<file path="src/rtl/pe_pkg.sv">
// pe_pkg: shared widths, slot count and FSM state type for the PE sequencer slice
package pe_pkg;
   localparam int para_int_bits  = 7;
   localparam int para_frac_bits = 9;
   localparam int DW             = para_int_bits + para_frac_bits;
   localparam int NUM_SLOTS      = 8;
   localparam int LEN_W          = 8;
   localparam int PIPE_LAT       = 2;
   typedef enum logic [1:0] {IDLE, MAC, DRAIN, ROUND} seq_state_t;
   typedef logic [DW-1:0] pe_word_t;
endpackage

</file>
<file path="src/rtl/pe_res_slice.sv">
// pe_res_slice: one-entry valid/ready output register holding a rounded result and its slot
module pe_res_slice
   import pe_pkg::*;
(
   input  logic          clk,
   input  logic          rst_n,
   input  logic          load,
   input  logic [DW-1:0] in_data,
   input  logic [3:0]    in_slot,
   input  logic          ready,
   output logic          valid,
   output logic [DW-1:0] data,
   output logic [3:0]    slot,
   output logic          free
);
   assign free = !valid || ready;
   always_ff @(posedge clk or negedge rst_n) begin
      if (!rst_n) begin
         valid <= 1'b0;
         data  <= '0;
         slot  <= '0;
      end else if (load) begin
         valid <= 1'b1;
         data  <= in_data;
         slot  <= in_slot;
      end else if (ready) begin
         valid <= 1'b0;
      end
   end
endmodule

</file>
<file path="src/rtl/pe_sequencer.sv">
// pe_sequencer: issues a slot-interleaved operand stream to one PE, then reads back each
// rounded slot result as a valid/ready stream
module pe_sequencer
   import pe_pkg::*;
(
   input  logic             clk,
   input  logic             rst_n,
   input  logic             cfg_start,
   input  logic [LEN_W-1:0] cfg_len,
   input  logic [3:0]       cfg_slots,
   input  logic [2:0]       cfg_conn,
   output logic             cfg_busy,
   output logic             cfg_err,
   output logic             done,
   input  logic             op_valid,
   output logic             op_ready,
   input  logic [DW-1:0]    op_a,
   input  logic [DW-1:0]    op_b,
   output logic [DW-1:0]    pe_data_in_1,
   output logic [DW-1:0]    pe_data_in_2,
   output logic             pe_mac_en,
   output logic             pe_acc_clr,
   output logic [3:0]       pe_add_number,
   output logic             pe_rounder_en,
   output logic [2:0]       pe_connection_state,
   input  logic [DW-1:0]    pe_data_out,
   output logic             res_valid,
   input  logic             res_ready,
   output logic [DW-1:0]    res_data,
   output logic [3:0]       res_slot
);
   localparam int DCW = $clog2(PIPE_LAT + 1);
   localparam logic [3:0] MAX_SLOTS = 4'(NUM_SLOTS);
   seq_state_t       state;
   logic [LEN_W-1:0] len, elem_cnt;
   logic [3:0]       slots, slot_cnt, rd_slot;
   logic [DCW-1:0]   drain_cnt;
   logic             rd_done, free, load, hs, last_slot, last, bad;
   assign hs        = op_valid && op_ready;
   assign last_slot = slot_cnt == slots - 4'd1;
   assign last      = last_slot && (elem_cnt == len - LEN_W'(1));
   assign bad       = (cfg_len == '0) || (cfg_slots == '0) || (cfg_slots > MAX_SLOTS);
   assign load      = (state == ROUND) && !rd_done && free;
   assign cfg_busy  = state != IDLE;
   pe_res_slice u_slice (
      .clk     (clk),
      .rst_n   (rst_n),
      .load    (load),
      .in_data (pe_data_out),
      .in_slot (rd_slot),
      .ready   (res_ready),
      .valid   (res_valid),
      .data    (res_data),
      .slot    (res_slot),
      .free    (free)
   );
   always_ff @(posedge clk or negedge rst_n) begin
      if (!rst_n) begin
         state               <= IDLE;
         len                 <= '0;
         slots               <= '0;
         elem_cnt            <= '0;
         slot_cnt            <= '0;
         rd_slot             <= '0;
         drain_cnt           <= '0;
         rd_done             <= 1'b0;
         cfg_err             <= 1'b0;
         done                <= 1'b0;
         op_ready            <= 1'b0;
         pe_data_in_1        <= '0;
         pe_data_in_2        <= '0;
         pe_mac_en           <= 1'b0;
         pe_acc_clr          <= 1'b0;
         pe_add_number       <= '0;
         pe_rounder_en       <= 1'b0;
         pe_connection_state <= '0;
      end else begin
         cfg_err    <= 1'b0;
         done       <= 1'b0;
         pe_mac_en  <= 1'b0;
         pe_acc_clr <= 1'b0;
         case (state)
            IDLE: if (cfg_start) begin
               if (bad) cfg_err <= 1'b1;
               else begin
                  len                 <= cfg_len;
                  slots               <= cfg_slots;
                  pe_connection_state <= cfg_conn;
                  elem_cnt            <= '0;
                  slot_cnt            <= '0;
                  op_ready            <= 1'b1;
                  state               <= MAC;
               end
            end
            // acc_clr travels with the first element of each slot
            MAC: if (hs) begin
               pe_mac_en     <= 1'b1;
               pe_data_in_1  <= op_a;
               pe_data_in_2  <= op_b;
               pe_add_number <= slot_cnt;
               pe_acc_clr    <= elem_cnt == '0;
               if (last) begin
                  op_ready  <= 1'b0;
                  drain_cnt <= '0;
                  state     <= DRAIN;
               end else if (last_slot) begin
                  slot_cnt <= '0;
                  elem_cnt <= elem_cnt + LEN_W'(1);
               end else slot_cnt <= slot_cnt + 4'd1;
            end
            DRAIN: if (drain_cnt == DCW'(PIPE_LAT)) begin
               rd_slot       <= '0;
               rd_done       <= 1'b0;
               pe_add_number <= '0;
               pe_rounder_en <= 1'b1;
               state         <= ROUND;
            end else drain_cnt <= drain_cnt + DCW'(1);
            // pe_add_number mirrors rd_slot so pe_data_out always matches the slot being loaded
            ROUND: if (load) begin
               if (rd_slot == slots - 4'd1) rd_done <= 1'b1;
               else begin
                  rd_slot       <= rd_slot + 4'd1;
                  pe_add_number <= rd_slot + 4'd1;
               end
            end else if (rd_done && res_valid && res_ready) begin
               done          <= 1'b1;
               pe_rounder_en <= 1'b0;
               pe_add_number <= '0;
               state         <= IDLE;
            end
            default: state <= IDLE;
         endcase
      end
   end
endmodule
</file>
<file path="config.mk">
export PLATFORM = ihp-sg13g2
export DESIGN_NAME = pe_sequencer
export DESIGN_NICKNAME = d
export VERILOG_FILES = /design/src/rtl/pe_pkg.sv /design/src/rtl/pe_res_slice.sv /design/src/rtl/pe_sequencer.sv
export SDC_FILE = /design/constraint.sdc
export NUM_CORES = 1
export LEC_CHECK = 0
export BUFFER_PORTS_ARGS = -buffer_cell sg13g2_buf_2
export CORE_ASPECT_RATIO = 0.75
export CORE_MARGIN = 18
export CORE_UTILIZATION = 53
export DETAILED_ROUTE_END_ITERATION = 8
export MAX_ROUTING_LAYER = Metal4
export PLACE_DENSITY_LB_ADDON = 0.15
export SKIP_CTS_REPAIR_TIMING = 1
export SYNTH_ARGS = -nofsm -noshare
export SYNTH_HDL_FRONTEND = slang
export SYNTH_SLANG_ARGS = --single-unit
</file>
<file path="constraint.sdc">
create_clock -name clk -period 2.1 [get_ports clk]
set_input_delay 0.42 -clock clk [delete_from_list [all_inputs] [get_ports clk]]
set_output_delay 0.42 -clock clk [all_outputs]
set_load 0.1 [all_outputs]
</file>
== Word level (Yosys, flattened, before mapping) ==
Cells that the tools add are included.

* Bits in registers: 99
* Bits of input ports: 68
* Output and inout port bits: 67
* Word-level logic and storage cells: 140

* Magnitude comparators: 1
* Bitwise gates (word level): 1
* Add/sub/neg operators: 6
* Muxes and demuxes: 57
* Reductions and logical operators: 32
* Equality and inequality tests: 22

{| class="wikitable"
|+ Operators with widths
! cell !! count
|-
| two-way mux 4 bit || 11
|-
| two-way mux 8 bit || 5
|-
| two-way mux 1 bit || 22
|-
| inequality test 2 bit (second input constant) || 11
|-
| two-way mux 2 bit || 10
|-
| zero test 8 bit || 2
|-
| case mux 4 bit (2 select lines) || 2
|-
| case mux 8 bit (2 select lines) || 1
|-
| AND reduction 4 bit || 4
|-
| AND reduction 5 bit || 3
|-
| case mux 4 bit (3 select lines) || 1
|-
| nonzero test 2 bit || 5
|-
| adder 4 x 1 -> 4 bit (second input constant) || 2
|-
| adder 8 x 1 -> 8 bit (second input constant) || 1
|-
| equality test 4 bit || 2
|-
| equality test 8 bit || 1
|-
| case mux 2 bit (4 select lines) || 1
|-
| subtractor 8 x 1 -> 8 bit (second input constant) || 1
|-
| AND reduction 7 bit || 1
|-
| equality test 2 bit (second input constant) || 3
|-
| logical AND 1 bit || 6
|-
| case mux 1 bit (2 select lines) || 3
|-
| AND reduction 6 bit || 1
|-
| > comparator 4 bit (second input constant) || 1
|-
| 15 further kinds || 19
|}

== Longest topological paths before layout ==
Gate-level depths: netlist (run 1).

* Depth in word-level cells: 6
* Depth in mapped cells: 9
* Gate-level depth less buffers: 7

== Hierarchy ==
Synthesis (run 1) repeated with hierarchy kept, for this count alone.

* Cell total of the unflattened synthesis: 417
* Area total of the unflattened synthesis: 8605.5 um^2

{| class="wikitable"
|+ Modules (own cells, without submodules)
! module !! cells an instance !! times used !! sequential area each (um^2) !! area each (um^2)
|-
| pe_sequencer || 372 || 1 || 3821.1 || 7103.2
|-
| pe_res_slice || 45 || 1 || 1028.8 || 1502.3
|}

== Worst setup path after synthesis (run 1) ==
Ideal clock, no wire load.

* Kind: in2reg
* From: input port cfg_slots[2]
* To: register elem_cnt[6]
* Buffers on the path: 2
* Library setup time: 0.119 ns
* Setup slack: 0.514 ns
* Data arrival time: 1.467 ns
* Required time: 1.981 ns
* Cell stages on the path: 9
* Path through: nor3_1 -> xnor2_1 -> and4_1 -> buf_2 -> nor3_1 -> a221oi_1 -> buf_2 -> a21oi_1 -> or2_1

* Longest elaborated chain between the ends: 5
* Elaborated cells between the ends (all ways): 6
* Those cells by class: order compare (1); eq/ne (1); reduce/logical (4)

{| class="wikitable"
|+ RTL lines
! what !! RTL line !! source
|-
| start, declared || pe_sequencer.sv:10 || <nowiki>input logic [3:0] cfg_slots,</nowiki>
|-
| parallel branches: the longest is 2 deep, another holds > comparator 4 bit || -- ||
|-
| logical OR 1 bit * || pe_sequencer.sv:42 || <nowiki>assign bad = (cfg_len == '0) || (cfg_slots == '0) || (cfg_slots > MAX_SLOTS);</nowiki>
|-
| inequality test 2 bit (no line) * || -- ||
|-
| AND reduction 6 bit (no line) * || -- ||
|-
| end signal, assigned || pe_sequencer.sv:108 || <nowiki>elem_cnt <= elem_cnt + LEN_W'(1);</nowiki>
|-
| end, declared || pe_sequencer.sv:35 || <nowiki>logic [LEN_W-1:0] len, elem_cnt;</nowiki>
|}

Every way passes the cells marked *.
A chain may end at the register's enable or synchronous reset.

== Worst setup path in the final report (run 1) ==
* From: register len[1]
* To: register slot_cnt[0]

* Longest elaborated chain between the ends: 5

{| class="wikitable"
|+ RTL lines
! what !! RTL line !! source
|-
| start, declared || pe_sequencer.sv:35 ||
|-
| start signal, assigned || pe_sequencer.sv:86 || <nowiki>len <= cfg_len;</nowiki>
|-
| subtractor 8 x 1 -> 8 bit || pe_sequencer.sv:41 || <nowiki>assign last = last_slot && (elem_cnt == len - LEN_W'(1));</nowiki>
|-
| equality test 8 bit || pe_sequencer.sv:41 ||
|-
| logical AND 1 bit || pe_sequencer.sv:41 ||
|-
| inequality test 2 bit (no line) || -- ||
|-
| AND reduction 5 bit (no line) || -- ||
|-
| end signal, assigned || pe_sequencer.sv:109 || <nowiki>end else slot_cnt <= slot_cnt + 4'd1;</nowiki>
|-
| end, declared || pe_sequencer.sv:36 || <nowiki>logic [3:0] slots, slot_cnt, rd_slot;</nowiki>
|}

Every way passes these cells.

==> reports/qor.txt, run 1 <==
Status - complete, but fails checks
Failing checks - fanout limit
Sequential share of the synthesized area - 0.575
Power per cell area - 952 nW/um2
Clock-pin slew on the worst setup and hold paths - 0.03 ns
Fraction of layout cells with a size suffix above 1 - 0.275
CTS buffer count - 17
Worst-Skew Late Latency - 0.30 ns
R2r setup slk - 0.34 ns
First-pass iteration count of the detailed router - 4
Unrepaired setup endpoints after global routing - false
Final Slew Violations - 0
Clock power frac - 0.172
Reg2Reg Depth - 7
Root Buffer - buf_8
# clock sinks - 99
Number of diodes - 0
Max FO, Critical Path - 7
Syn nets - 479
Pins over their fanout limit - 1
FILL cells - 733
Initial antenna violation count - 0
Port Buffer Count - 134
Reg-to-Reg End - slot_cnt[0]
Post-layout util - 0.683
Sequential power share - 0.413
Mapped Cells - 411
First-pass GRT wire length - 26.1 mm
Internal power - 6.06 mW
Largest net degree at the start of global routing - 17
Core Region - 15,300 um2
Residual DRC count - 0
Cell variety after synth - 35
Routability Congestion - 0.710
YS warnings - 1
Tap cell count - 0
Nets - 643
Die area - 26,400 um2
Max Cap Viol - 0
Drt first-iter violations - 229
VDD IR max - 0.00544 V
Setup Viol. Count Final - 0
Vias in the first global route - 3,822
Worst slew margin - 0.863
Hold Violations, Final - 0
Gate power share - 0.415
IO Count - 135
Crit path from - len[1]
Post-Syn Area - 8430 um2
Switching Share - 0.393
Worst Skew - 0.00531 ns
Finished Layout Cells - 586
Tmin final - 1.76 ns
Post-DP HPWL - 13.3 mm
Drt wl/cell - 28.4 um
CTS Buffer Depth - 2
Leakage - 378 nW
Worst Path Arrival - 1.91 ns
Final period utilization - 0.836
DR WL Metal3 - 8.04 mm
Fmax - 0.570 GHz
Crit path kind - register to register
Syn-to-layout area delta - 24.4%
Die X-Extent - 182 um
Routed Metal2 length - 8.37 mm
P_sw - 3.92 mW
Final WS setup - 0.344 ns
Type of origin of the critical path - register
CP required - 2.26 ns
All-Layer GR Usage - 0.119
DR vias - 3,591
#FFs+latches synth - 99
ANT nets after route - 0
Routed vias/inst - 6.13
Final WL - 16.7 mm
H-tree levels - 4
Core Rows - 28
Worst-Margin Slew - 0.344 ns
Chip height - 145 um
Metal4 wire length - 260 um
Initial core utilization - 0.549
Total power draw - 9.98 mW
CTS tree - built
Setup crit end kind - register
FF-to-FF Start - len[1]
Crit path to - slot_cnt[0]
Placement Setup Slack - 0.209 ns
Cells after DPL - 556
Syn Area/Cell - 20.5 um2
Post-Route Setup TNS - 0 ns
Grt total ovfl - 0
HP Class - register to register
[worst max-delay path, stage by stage (launching register included)]
cell and delay, ns:
dfrbpq_1 0.21, or3_1 0.24, nor2_1 0.12, mux2_2 0.20, a221oi_1 0.31, and3_2 0.26
o21ai_1 0.16, o21ai_1 0.12
[how the worst min path moves through the flow]
| stage | from | endpoint | slack [ns] | cells past startpoint |
|---|---|---|---|---|
| 2_1_floorplan | len[0] | len[0] | 0.31 | 2 |
| 6_report | u_slice.slot[2] | u_slice.slot[2] | 0.29 | 2 |
| 3_5_place_dp | u_slice.slot[2] | u_slice.slot[2] | 0.29 | 2 |
| 5_1_grt | op_b[11] | pe_data_in_2[11] | 0.28 | 2 |
| 4_1_cts | cfg_len[0] | len[0] | 0.29 | 3 |
| 3_3_place_gp | u_slice.slot[2] | u_slice.slot[2] | 0.27 | 2 |
[sequential cells by signal, indices dropped and copies added, names as in the netlist, 2 cells and up]
signal and count:
drain_cnt 2, elem_cnt 8, len 8, pe_add_number 4, pe_connection_state 3, pe_data_in_1 16, pe_data_in_2 16, rd_slot 4
slot_cnt 4, slots 4, state 2, u_slice.data 16, u_slice.slot 4
[layout make-up]
| type | count | area (um2) | share of cell area |
|---|---|---|---|
| clock buffers | 17 | 749 | 0.0715 |
| clock inverters | 13 | 70.8 | 0.00675 |
| inverters | 17 | 94.3 | 0.00900 |
| multi-input cells | 272 | 3250 | 0.310 |
| flip-flops and latches | 99 | 4850 | 0.463 |
| repair buffers | 168 | 1470 | 0.140 |
[cell usage in the layout, fill, tap and decap left out, types with 2 or more instances in the layout]
cell type  netlist  routed
nor3_1          21      21
and3_1           2       2
nand3_1          9       9
mux2_2           2       2
buf_1           12      32
xnor2_1         11      11
nand3b_1         3       3
a221oi_1         7       7
nand2b_1         4       4
and2_1           4       4
dfrbpq_1        99      99
or4_1            2       2
or2_1            7       7
mux2_1          67      67
xor2_1           5       5
a21oi_1         11      11
nor2b_1          4       4
a22oi_1          6       6
or3_1            3       3
nor2_1          22      22
or3_2            2       2
inv_1           16      29
buf_2            6     136
buf_16           0      16
nor4_1           8       8
a21o_1           8       8
o21ai_1         29      29
nand2_1         30      30
[kinds of logic after synthesis]
kind of cell	count (synthesis)	share of synthesized area
AND/OR/NAND/NOR	126	0.135
flip-flops	99	0.575
multiplexers	69	0.149
AO/OA/AOI/OAI	61	0.0749
buffers and inverters	40	0.0387
XOR/XNOR	16	0.0276
[power groups by stage]
stage	clock network, mW	registers, mW	logic, mW
finish	1.72	4.12	4.14
global route	1.82	4.20	4.37
CTS	1.75	4.12	4.17
detailed placement	0	4.14	4.14
global placement	0	4.11	4.10
floorplan	0	5.96	1.46
[synthesized netlist by cell type (all sizes together)]
master  number  area, um2
dfrbpq      99       4850
mux2        69       1260
nand2       30        218
o21ai       29        263
buf         23        232
nor2        22        160
nor3        21        191
inv         17       94.3
a21oi       11       99.8
xnor2       11        160
nand3        9       81.6
a21o         8        102
nor4         8       87.1
or2          8       74.4
a221oi       7        102
a22oi        6       65.1
or3          5       67.1
xor2         5       72.6
and2         4       36.3
nand2b       4       36.3
nor2b        4       36.3
and3         3       38.1
nand3b       3       38.1
and4         2       30.8
or4          2       29.0
nand4        1       10.9
[through the flow]
step	hold slack, ns	cell area (um2)
after global placement	0.275	9660
after detailed placement	0.286	9660
after CTS	0.295	10500
after floorplan	0.307	8430
final	0.292	10500
after global routing	0.283	10500
[layer usage]
metal	track usage	share of wire	vias up
Metal1	-	-	1870
Metal2	0.203	0.50	1665
Metal3	0.146	0.48	56
Metal4	0.000510	0.016	0
Metal5	-	0	-
Note: power is estimated with default switching activity, not from simulation.
==> run 2, diff against run 1 <==
==> constraint.sdc (replaced) <==
create_clock -name clk -period 1.7 [get_ports clk]
set_input_delay 0.34 -clock clk [delete_from_list [all_inputs] [get_ports clk]]
set_output_delay 0.34 -clock clk [all_outputs]
set_load 0.1 [all_outputs]
==> run 2 against run 1 <==
Effect of this change:
- flip-flop and latch count stayed put
- clock skew is 0.0016 ns lower
- maximum frequency is 9.2% higher
- design area is 0.95% higher
- cell count is 1.9% higher
- via count is 0.53% higher
- the run still ends with fanout limit unresolved
==> reports/qor.txt, run 2 (synthesis gave the netlist of run 1 again) <==
Status - complete, but fails checks
Failing checks - fanout limit
Delay-heaviest family, CP - simple AND/OR/NAND/NOR gates
Final Slew Violations - 0 (unchanged)
Setup crit end kind - register
Fmax - 0.622 GHz (+9.2%)
CP cell instances - or3_1 > buf_1 > nor3_1 > nor2_1 > a221oi_1 > buf_2 > and3_2 > o21ai_1 > buf_2 > o21ai_1
Crit path kind - register to register
# clock sinks - 99 (unchanged)
Routability Congestion - 0.715 (+0.80%)
CP required - 1.86 ns (-0.40 ns)
Routed vias/inst - 6.05 (-1.3%)
Setup Viol. Count Final - 0 (unchanged)
Unrepaired setup endpoints after global routing - false
Max FO, Critical Path - 5 (-2)
Residual DRC count - 0 (unchanged)
Vias in the first global route - 3,860 (+0.99%)
Nets - 654 (+1.7%)
Number of diodes - 0 (unchanged)
Cells after DPL - 566 (+1.8%)
All-Layer GR Usage - 0.119 (-0.000668)
HP Class - input pin to register
Root Buffer - buf_8
Grt total ovfl - 0 (unchanged)
Hold Startpoint - cfg_len[0]
Crit-path slowest cell - or3_1
Internal power - 7.53 mW (+24%)
Post-layout util - 0.690 (+0.00650)
Slowest cell delay on critical path - 0.21 ns (-0.10 ns)
P_sw - 4.85 mW (+24%)
R2r setup slk - 0.09 ns (-0.25 ns)
First-pass GRT wire length - 25.9 mm (-0.41%)
Most frequent cells in the layout - 139 x buf_2, 99 x dfrbpq_1, 67 x mux2_1, 39 x buf_1, 30 x nand2_1
Pins over their fanout limit - 1 (unchanged)
H-tree levels - 4 (unchanged)
ANT nets after route - 0 (unchanged)
Finished Layout Cells - 597 (+1.9%)
Type of origin of the critical path - register
Drt wl/cell - 27.9 um (-1.9%)
Reg-to-Reg End - slot_cnt[2]
First-pass iteration count of the detailed router - 4 (unchanged)
Power per cell area - 1170 nW/um2 (+23%)
Die area - 26,400 um2 (unchanged)
Max Cap Viol - 0 (unchanged)
Core Region - 15,300 um2 (unchanged)
Switching Share - 0.392 (-0.00113)
Initial core utilization - 0.549 (unchanged)
Hold EP - len[0]
Tmin final - 1.61 ns (-0.148 ns)
Worst-Margin Slew - 0.293 ns (-0.0509 ns)
Tap cell count - 0 (unchanged)
Leakage - 383 nW (+1.4%)
IO Count - 135 (unchanged)
Clock-pin slew on the worst setup and hold paths - 0.03 ns (about the same)
Initial antenna violation count - 0 (unchanged)
Clock power frac - 0.171 (about the same)
Sequential power share - 0.408 (-0.005)
Worst-Skew Late Latency - 0.30 ns (about the same)
FF-to-FF Start - len[0]
Final WL - 16.7 mm (about the same)
Cell area after layout - 10,600 um2 (+0.95%)
Buf/Inv on CP - 3 (+3)
Drt first-iter violations - 172 (-25%)
CTS buffer count - 17 (unchanged)
Regs by FF count - pe_data_in_1 x16, pe_data_in_2 x16, u_slice.data x16
Commonest non-fill, non-tap cell in the layout - buf_2
Total power draw - 12.4 mW (+24%)
Post-Route Setup TNS - 0 ns (unchanged)
Worst Hold Depth - 3 (+1)
Die X-Extent - 182 um (unchanged)
Worst slew margin - 0.883 (+0.0203)
Syn-to-layout area delta - 25.5%
Fraction of layout cells with a size suffix above 1 - 0.278 (+0.00331)
Port Buffer Count - 134 (unchanged)
VDD IR max - 0.0143 V (+160%)
Crit path from - len[0]
Reg2Reg Depth - 10 (+3)
Final period utilization - 0.946 (+0.110)
Hold Violations, Final - 0 (unchanged)
Worst Path Arrival - 1.77 ns (-0.14 ns)
Post-DP HPWL - 13.2 mm (-0.94%)
Worst Skew - 0.00376 ns (-0.00156 ns)
Dpl cell area - 9750 um2 (+0.84%)
Largest net degree at the start of global routing - 17 (unchanged)
Chip height - 145 um (unchanged)
CTS tree - built
Gate power share - 0.422 (+0.007)
Core Rows - 28 (unchanged)
CTS Buffer Depth - 2 (unchanged)
DR vias - 3,610 (+0.53%)
-- run 2: per-layer routing --
metal   share of wire  global-route usage  vias to the layer above  routed length, um
Metal5              0                   -                        -                  0
Metal4         0.0092                   0                        0                154
Metal3           0.48               0.150                       52               8070
Metal2           0.51               0.197                     1675               8440
Metal1              -                   -                     1883                  -
-- run 2: area by class of cell --
cell class	count	area, um2
clock buffers	17	749
fillers	676	4760
multi-input cells	272	3260
clock inverters	13	70.8
flip-flops and latches	99	4850
inverters	17	94.3
repair buffers	179	1560
-- run 2: power groups by stage --
stage / clock network [mW] / registers, mW / logic [mW]
after global placement: 0 / 5.04 / 5.15
after CTS: 2.14 / 5.06 / 5.23
after floorplan: 0 / 7.36 / 1.81
after detailed placement: 0 / 5.08 / 5.20
final: 2.11 / 5.05 / 5.22
after global routing: 2.24 / 5.15 / 5.50
-- run 2: worst min-delay path: cells and delay by family --
family                 cells  cell delay [ns]
buffers and inverters      1             0.06
and+or+nand+nor            1             0.03
AOI/OAI and AO/OA          1             0.05
-- run 2: metrics by stage --
stage / worst slack [ns] / hold slack, ns
global placement: 0.0961 / 0.275
global route: 0.00855 / 0.210
finish: 0.0925 / 0.226
detailed placement: 0.0392 / 0.278
CTS: 0.0816 / 0.210
floorplan: 0.194 / 0.307
-- run 2: how the worst max path moves through the flow --
stage,endpoint,cells after the start
finish,slot_cnt[2],10
detailed placement,elem_cnt[2],9
floorplan,elem_cnt[6],9
global placement,elem_cnt[6],9
global route,slot_cnt[2],9
CTS,slot_cnt[2],9
==> run 3, diff against run 2 <==
--- a/config.mk
+++ b/config.mk
@@ -6,9 +6,12 @@
 export NUM_CORES = 1
 export LEC_CHECK = 0
 export BUFFER_PORTS_ARGS = -buffer_cell sg13g2_buf_2
+export CAP_MARGIN = 20
+export CELL_PAD_IN_SITES_DETAIL_PLACEMENT = 1
+export CELL_PAD_IN_SITES_GLOBAL_PLACEMENT = 1
 export CORE_ASPECT_RATIO = 0.75
 export CORE_MARGIN = 18
-export CORE_UTILIZATION = 53
+export CORE_UTILIZATION = 43
 export DETAILED_ROUTE_END_ITERATION = 8
 export MAX_ROUTING_LAYER = Metal4
 export PLACE_DENSITY_LB_ADDON = 0.15
==> run 3 against run 2 <==
Effect of this change:
- cell count up 1.3%
- via count up 1.6%
- wire length up 13%
- design area up 0.86%
- the flow still finishes with violations (fanout limit)
- critical path depth unchanged
==> reports/qor.txt, run 3 (synthesis gave the netlist of run 1 again) <==
Status - complete, but fails checks
Failing checks - fanout limit
Slowest cell delay on critical path - 0.20 ns (about the same)
Syn-to-layout area delta - 26.6%
Final WL - 18.9 mm (+13%)
Largest net degree at the start of global routing - 17 (unchanged)
Residual DRC count - 0 (unchanged)
Grt total ovfl - 0 (unchanged)
IO Count - 135 (unchanged)
Final Slew Violations - 0 (unchanged)
Placement Setup Slack - 0.0170 ns (-0.0221 ns)
Max Cap Viol - 0 (unchanged)
Internal power - 7.57 mW (+0.46%)
Metal3 Track Usage GR - 0.141 (-0.00894)
Routability Congestion - 0.612 (-14%)
# clock sinks - 99 (unchanged)
Commonest non-fill, non-tap cell in the layout - buf_2
Hold Violations, Final - 0 (unchanged)
Regs by FF count - pe_data_in_1 x16, pe_data_in_2 x16, u_slice.data x16
CTS tree - built
P_sw - 4.98 mW (+2.7%)
Root Buffer - buf_8
Power per cell area - 1180 nW/um2 (+0.49%)
Final WS setup - 0.145 ns (+0.0522 ns)
Hold Startpoint - op_a[0]
ANT nets after route - 0 (unchanged)
Nets - 662 (+1.2%)
Reg2Reg Depth - 10 (unchanged)
Leakage - 534 nW (+39%)
Tap cell count - 0 (unchanged)
GR Util Metal2 - 0.193 (-0.00418)
Setup Viol. Count Final - 0 (unchanged)
Worst-Skew Late Latency - 0.30 ns (about the same)
Post-Route Setup TNS - 0 ns (unchanged)
Crit path kind - register to register
Die area - 31,100 um2 (+18%)
Chip height - 157 um (+8.3%)
Pins over their fanout limit - 1 (unchanged)
Worst Path Arrival - 1.73 ns (-0.04 ns)
All-Layer GR Usage - 0.114 (-0.00463)
Post-DP HPWL - 14.8 mm (+12%)
Final period utilization - 0.915 (-0.0307)
Port Buffer Count - 134 (unchanged)
R2r setup slk - 0.14 ns (+0.05 ns)
CP cell instances - or3_1 > buf_1 > nor3_2 > nor2_1 > a221oi_1 > buf_2 > buf_1 > a21o_1 > nor3_1 > a21o_1
Max FO, Critical Path - 8 (+3)
Number of diodes - 0 (unchanged)
Clock-pin slew on the worst setup and hold paths - 0.03 ns (about the same)
Delay-heaviest family, CP - compound AO/OA/AOI/OAI gates
Hold EP - pe_data_in_1[0]
Type of origin of the critical path - register
Switching Share - 0.397 (+0.00531)
Gate power share - 0.423 (about the same)
Worst-Margin Slew - 0.334 ns (+0.0403 ns)
CP required - 1.88 ns (+0.02 ns)
First-pass iteration count of the detailed router - 4 (unchanged)
Clock power frac - 0.173 (+0.002)
FF-to-FF Start - len[0]
Buf/Inv on CP - 3 (unchanged)
Unrepaired setup endpoints after global routing - false
DR vias - 3,668 (+1.6%)
CTS Buffer Depth - 2 (unchanged)
Setup crit end kind - register
Tmin final - 1.56 ns (-0.0522 ns)
Most Crowded Layer GR - Metal2
FILL cells - 1,198 (+77%)
Crit-path slowest cell - a21o_1
Dpl cell area - 9790 um2 (+0.41%)
Worst slew margin - 0.867 (-0.0161)
Cell area after layout - 10,700 um2 (+0.86%)
Reg-to-Reg End - elem_cnt[1]
Drt wl/cell - 31.2 um (+12%)
Vias in the first global route - 4,082 (+5.8%)
Worst Skew - 0.0153 ns (+0.0115 ns)
H-tree levels - 4 (unchanged)
CTS buffer count - 17 (unchanged)
Initial core utilization - 0.446 (-0.103)
Initial antenna violation count - 0 (unchanged)
Core Rows - 31 (+11%)
Drt first-iter violations - 136 (-21%)
Global routing usage on Metal4 - 0 (unchanged)
Fraction of layout cells with a size suffix above 1 - 0.286 (+0.00789)
HP Class - input pin to register
Die X-Extent - 198 um (+8.8%)
Most frequent cells in the layout - 143 x buf_2, 98 x dfrbpq_1, 67 x mux2_1, 43 x buf_1, 30 x nand2_1
VDD IR max - 0.0100 V (-30%)
Sequential power share - 0.404 (-0.004)
First-pass GRT wire length - 29.0 mm (+12%)
Fmax - 0.643 GHz (+3.4%)
Core Region - 18,900 um2 (+23%)
Routed vias/inst - 6.06 (+0.26%)
Worst hold margin - 0.226 ns (-0.0000370 ns)
Worst Hold Depth - 2 (-1)
==> run 3: cell count changes in the layout (fill, tap and decap cells not counted), sizes merged <==
cell / delta
buf: +8
==> run 3: area by class of cell <==
cell class              instances  area, um2  area share
flip-flops and latches         99       4850       0.455
multi-input cells             272       3270       0.307
repair buffers                187       1630       0.153
clock buffers                  17        749      0.0702
inverters                      17       94.3     0.00884
clock inverters                13       70.8     0.00663
==> run 3: stage by stage <==
| stage | power (mW) | std cells | utilization |
|---|---|---|---|
| after CTS | 12.6 | 599 | 0.561 |
| after floorplan | 9.17 | 411 | - |
| after global routing | 13.1 | 605 | 0.565 |
| after detailed placement | 10.4 | 569 | 0.518 |
| after global placement | 10.3 | 569 | 0.518 |
| final | 12.6 | 605 | 0.565 |
==> run 3: worst reg2reg max path: stages, from the launching register on <==
cell and delay [ns]:
dfrbpq_1 0.19, or3_1 0.19, buf_1 0.13, nor3_2 0.11, nor2_1 0.05, a221oi_1 0.17
buf_2 0.13, buf_1 0.08, a21o_1 0.20, nor3_1 0.07, a21o_1 0.11
==> run 3: worst max-delay path by stage <==
stage / startpoint / cells past startpoint / endpoint / slack (ns)
floorplan: cfg_slots[2] / 9 / elem_cnt[6] / 0.19
global placement: cfg_slots[2] / 9 / slot_cnt[2] / 0.09
detailed placement: cfg_slots[2] / 9 / slot_cnt[3] / 0.02
CTS: len[0] / 9 / slot_cnt[0] / 0.05
global route: slots[2] / 8 / pe_add_number[3] / 0.002
finish: len[0] / 10 / elem_cnt[1] / 0.14
==> run 3: per-layer routing <==
metal | routed length (um) | part of all wire
Metal5 | 0 | 0
Metal4 | 86 | 0.0046
Metal3 | 9130 | 0.48
Metal2 | 9660 | 0.51
==> run 3: power groups by stage <==
stage | sequential (mW) | combinational, mW | clock, mW
after floorplan | 7.36 | 1.81 | 0
after global placement | 5.05 | 5.20 | 0
after detailed placement | 5.10 | 5.27 | 0
after CTS | 5.08 | 5.32 | 2.20
after global routing | 5.17 | 5.63 | 2.30
final | 5.07 | 5.32 | 2.17
